==> src/rtl/touch_event_decoder.sv <==
// Capacitive touch decoder: snapshots nine 32-bit pad counts once per sensing
// period, learns per-pad baselines, then scans pads serially to produce
// debounced touch levels and single-cycle hit events.
module touch_event_decoder #(
  parameter logic [16:0] SAMPLE_PERIOD = 17'd100002,
  parameter int unsigned CAL_LOG2      = 3,
  parameter logic [31:0] TOUCH_DELTA   = 32'd200,
  parameter logic [31:0] RELEASE_DELTA = 32'd100,
  parameter logic [1:0]  DEBOUNCE      = 2'd2
) (
  input  logic         clock,
  input  logic         reset,
  input  logic [287:0] readings,
  output logic [8:0]   touched,
  output logic         hit_valid,
  output logic [3:0]   hit_index,
  output logic         calibrated
);

  localparam int unsigned NPAD   = 9;
  localparam int unsigned CNT_W  = 32;
  localparam int unsigned SUM_W  = CNT_W + CAL_LOG2;
  localparam int unsigned IDX_W  = 4;
  localparam int unsigned PCNT_W = 17;
  localparam int unsigned CALC_W = CAL_LOG2 + 1;
  localparam int unsigned DEB_W  = 2;

  localparam logic [IDX_W-1:0]  LAST_IDX  = IDX_W'(NPAD - 1);
  localparam logic [CALC_W-1:0] CAL_SCANS = CALC_W'(2 ** CAL_LOG2);

  typedef enum logic {
    IDLE = 1'b0,
    SCAN = 1'b1
  } state_t;

  state_t                state_q, state_d;
  logic [IDX_W-1:0]      idx_q, idx_d;
  logic [PCNT_W-1:0]     pcnt_q;
  logic                  launch_c;
  logic [CNT_W-1:0]      snap_q [NPAD];
  logic [SUM_W-1:0]      sum_q [NPAD];
  logic [CNT_W-1:0]      base_q [NPAD];
  logic [DEB_W-1:0]      deb_q [NPAD];
  logic [DEB_W-1:0]      deb_d [NPAD];
  logic [NPAD-1:0]       touched_q, touched_d;
  logic                  hit_valid_q, hit_valid_d;
  logic [IDX_W-1:0]      hit_index_q, hit_index_d;
  logic                  cal_q;
  logic [CALC_W-1:0]     cal_cnt_q;
  logic                  scan_done_q;

  logic [CNT_W-1:0]      pad_c;
  logic [CNT_W-1:0]      base_c;
  logic [CNT_W-1:0]      delta_c;
  logic [DEB_W-1:0]      deb_inc_c;

  assign launch_c = (pcnt_q == SAMPLE_PERIOD - PCNT_W'(1));

  // Current pad under scan and its saturating rise above baseline.
  always_comb begin
    pad_c     = snap_q[idx_q];
    base_c    = base_q[idx_q];
    delta_c   = (pad_c > base_c) ? (pad_c - base_c) : '0;
    deb_inc_c = deb_q[idx_q] + DEB_W'(1);
  end

  // Scan sequencing and per-pad touch/debounce decision.
  always_comb begin
    state_d     = state_q;
    idx_d       = idx_q;
    touched_d   = touched_q;
    deb_d       = deb_q;
    hit_valid_d = 1'b0;
    hit_index_d = hit_index_q;
    case (state_q)
      IDLE: begin
        if (launch_c) begin
          state_d = SCAN;
          idx_d   = '0;
        end
      end
      SCAN: begin
        if (idx_q == LAST_IDX) begin
          state_d = IDLE;
          idx_d   = '0;
        end else begin
          idx_d = idx_q + IDX_W'(1);
        end
        if (cal_q) begin
          if (!touched_q[idx_q]) begin
            if (delta_c >= TOUCH_DELTA) begin
              if (deb_inc_c == DEBOUNCE) begin
                touched_d[idx_q] = 1'b1;
                deb_d[idx_q]     = '0;
                hit_valid_d      = 1'b1;
                hit_index_d      = idx_q;
              end else begin
                deb_d[idx_q] = deb_inc_c;
              end
            end else begin
              deb_d[idx_q] = '0;
            end
          end else if (delta_c < RELEASE_DELTA) begin
            touched_d[idx_q] = 1'b0;
          end
        end
      end
      default: begin
        state_d = IDLE;
        idx_d   = '0;
      end
    endcase
  end

  // FSM, period counter and touch-state registers.
  always_ff @(posedge clock) begin
    if (reset) begin
      state_q     <= IDLE;
      idx_q       <= '0;
      pcnt_q      <= '0;
      touched_q   <= '0;
      hit_valid_q <= 1'b0;
      hit_index_q <= '0;
      for (int i = 0; i < NPAD; i++) deb_q[i] <= '0;
    end else begin
      state_q     <= state_d;
      idx_q       <= idx_d;
      pcnt_q      <= launch_c ? '0 : pcnt_q + PCNT_W'(1);
      touched_q   <= touched_d;
      hit_valid_q <= hit_valid_d;
      hit_index_q <= hit_index_d;
      deb_q       <= deb_d;
    end
  end

  // Snapshot capture, calibration accumulation and baseline latch.
  always_ff @(posedge clock) begin
    if (reset) begin
      cal_q       <= 1'b0;
      cal_cnt_q   <= '0;
      scan_done_q <= 1'b0;
      for (int i = 0; i < NPAD; i++) begin
        snap_q[i] <= '0;
        sum_q[i]  <= '0;
        base_q[i] <= '0;
      end
    end else begin
      scan_done_q <= (state_q == SCAN) && (idx_q == LAST_IDX);
      if (launch_c) begin
        for (int i = 0; i < NPAD; i++) snap_q[i] <= readings[32*i +: 32];
      end
      if ((state_q == SCAN) && !cal_q) begin
        sum_q[idx_q] <= sum_q[idx_q] + SUM_W'(pad_c);
        if (idx_q == LAST_IDX) cal_cnt_q <= cal_cnt_q + CALC_W'(1);
      end
      if (scan_done_q && !cal_q && (cal_cnt_q == CAL_SCANS)) begin
        cal_q <= 1'b1;
        for (int i = 0; i < NPAD; i++) base_q[i] <= CNT_W'(sum_q[i] >> CAL_LOG2);
      end
    end
  end

  assign touched    = touched_q;
  assign hit_valid  = hit_valid_q;
  assign hit_index  = hit_index_q;
  assign calibrated = cal_q;

endmodule

==> config.mk <==
export PLATFORM = asap7
export DESIGN_NAME = touch_event_decoder
export DESIGN_NICKNAME = d
export VERILOG_FILES = /design/src/rtl/touch_event_decoder.sv
export SDC_FILE = /design/constraint.sdc
export NUM_CORES = 2
export LEC_CHECK = 0
export ABC_CLOCK_PERIOD_IN_PS = 900
export CORE_ASPECT_RATIO = 1.5
export CORE_UTILIZATION = 50
export CORNER = BC
export CTS_CLUSTER_SIZE = 24
export DETAILED_ROUTE_END_ITERATION = 10
export DONT_BUFFER_PORTS = 1
export HOLD_SLACK_MARGIN = 2.0
export PLACE_DENSITY = 0.69
export RECOVER_POWER = 100
export SKIP_CTS_REPAIR_TIMING = 1
export SLEW_MARGIN = 30
export SYNTH_ARGS = -nofsm -noshare
export SYNTH_HDL_FRONTEND = slang
export SYNTH_SLANG_ARGS = --single-unit
export TNS_END_PERCENT = 20
==> constraint.sdc <==
# times in ps, capacitances in fF
create_clock -name clock -period 900 [get_ports clock]
set_input_delay 45 -clock clock [delete_from_list [all_inputs] [get_ports clock]]
set_output_delay 45 -clock clock [all_outputs]
set_load 1 [all_outputs]
==> metrics.cfg <==
[sta]
fin_crit_sh_pct=93.9
tightestPinTransition_ps=371
finalClockSkew_ps=12.8
slew-limit-headroom_pct=-15.8
finalSetupViolCount=0
tns_ps=0
report.final.slew_viol_count=101
hold_violations=0
finalCriticalPeriod_ps=845
max_freq_ghz=1.18
grt_setup_unrepaired=false

[synth]
synthFlopType=DFFHQNx1
synth-async-reset-ratio_pct=0
syn_area_um2=914
synthTopCellsByArea=DFFHQNx1 38%, OA211x2 13%, NAND2x1 11%
synth.avg_cell_area_um2=0.127
yosys_warnings=15
syn-num-nets=7491
synth.distinct_cells=52
synth_top_area_share_pct=38.3
syn_inst=7199
synth_area_leader_cell=DFFHQNx1
ys_ff_latch=1200
synth.yosys.seq_area_share_pct=38.3

[floorplan]
dieArea_um2=2010
fp.coreArea_um2=1810
ios=305
start_util_pct=50.4
rows=193
die_h_um=54.4
dieWidth_um=36.9

[cts]
clkLatencyLatePin_ps=80
cts-root-buf=BUFx16f
cts_max_level=2
cts_tree=built
cts_sinks=1200
cts_buffers=56
clk_pin_slew_ps=16
clockBufferDepth=3

[detailed_routing]
routedLengthm2_um=8290
initialDrtViolationCount=2032
viasPerCell=8.71
routed_wl_um=26200
firstDrtPassIters=6
top_layer=M5
wl_per_cell_um=3.22
wl_m3_um=13900
drc_errors=0
wl_m4_um=3250
dr_total_vias=70700
antenna_left=0

[finish]
final_common_cell=DFFHQNx1
syn2layout_area_growth_pct=7.42
layout-drive-gt1-share_pct=38.3
final_cell_mix=1,197 x DFFHQNx1, 1,108 x NAND2x1, 1,006 x OA211x2, 927 x BUFx2, 694 x INVx1
final_util_pct=54.1
stdcell_area_um2=982
finalNetCount=7906
num_antenna_cells=0

[worst_setup_path]
crit-reg2reg-capture=hit_index[1]
reg2reg_depth=18
crit_type=flip-flop to flip-flop
arrival_ps=918
critPathRequiredTime_ps=973
crit_path_end_kind=flip-flop
start_kind=flip-flop
rrSetupSlack_ps=55
path_max_fanout=59
worstSetupEndpoint=hit_index[1]

[placed_design]
dpl_cell_area_um2=889
portBuffers=0
hpwl_um=16400
gp_congestion=0.624

[pwr]
p_leak_nw=696
power_density_nw_per_um2=3770
ir_drop_v=0.00242
power.total_w=0.00370

[outcome]
outcome=complete, but fails checks
violations=capacitance limit, slew limit

[global_routing]
grt_use_total_pct=14.3
grt_start_max_net_pins=154
grt_pass1_vias=55500
grt_pass1_wl_um=35200
grt_overflow=0

[min_path]
min_path_type=input pin to flip-flop
hold_depth=2

[run]
drv_cap=1

## stage by stage
stage,instances,setup slack (ps),hold slack (ps)
detailed placement,7139,145,35.8
finish,8119,54.7,5.97
CTS,7219,148,-48.7
floorplan,7199,122,34.5
global placement,7138,133,35.3
global route,8119,70.1,2.71
## flip-flops by register name (all words and copies together) (netlist names), named ones only
register	count
sum_q	560
base_q	288
snap_q	288
deb_q	18
pcnt_q	17
touched	9
cal_cnt_q	4
hit_index	4
idx_q	4
calibrated	1
hit_valid	1
scan_done_q	1
state_q	1
## worst min path at each step
stage | start | slack (ps) | to
finish | reset | 6 | deb_q[14]
global route | reset | 3 | deb_q[16]
CTS | reset | -49 | calibrated
detailed placement | sum_q[8][34] | 36 | sum_q[8][34]
global placement | sum_q[8][34] | 35 | sum_q[8][34]
floorplan | sum_q[8][34] | 34 | sum_q[8][34]
## synth_stat cells, types with 29 or more instances
cell / count
DFFHQNx1: 1200
NAND2x1: 1108
OA211x2: 1006
INVx1: 697
BUFx2: 545
OR3x1: 479
AO21x1: 416
OA21x2: 278
OAI21x1: 265
AND2x2: 263
XNOR2x2: 99
NOR2x1: 95
AND3x1: 91
OR2x2: 80
AO32x1: 58
BUFx3: 58
AOI21x1: 56
AOI22x1: 56
MAJx2: 39
AOI211x1: 30
AOI221x1: 30
XOR2x2: 29
## logic make-up after synthesis
family | share of synthesized area (%)
AO/OA/AOI/OAI | 28.6
XOR/XNOR | 2.28
adder cells (fa/ha/maj) | 0.605
buffers and inverters | 8.86
flip-flops | 38.3
AND/OR/NAND/NOR | 21.3
## routing by layer
metal	vias up	track usage, %
M7	-	0
M2	38900	31.5
M5	0	2.49
M1	25600	-
M3	5744	32.0
M4	444	2.70
M6	0	0
## worst max-delay path, stage by stage, from the launching register on
cell      delay (ps)
DFFHQNx1          71
BUFx16f           33
BUFx12f           24
AND2x2            20
BUFx6f            24
AND3x1           115
BUFx6f            46
AO32x1            45
XNOR2x2           26
OA211x2           27
AO221x1           38
AO21x1            38
AO221x1           29
XNOR2x2           21
AND5x1            29
AND5x2            39
AO21x1            57
NOR2x2            25
OA211x2           28
## final cells by class
cell class | count | area (um^2)
Inverter | 699 | 30.7
Clock inverter | 2 | 0.146
Sequential cell | 1200 | 350
Fill cell | 8523 | 833
Multi-Input combinational cell | 4662 | 483
Tap cell | 483 | 14.1
Clock buffer | 78 | 26.1
Timing Repair Buffer | 995 | 77.7
## report_power, final
group / internal (W) / leakage (nW) / switching (W)
Clock: 0.000860 / 26.6 / 0.000685
Combinational: 0.0000765 / 475 / 0.0000585
Sequential: 0.00201 / 194 / 0.0000121
Total: 0.00295 / 696 / 0.000755
Power figures use the tool's default switching activity.
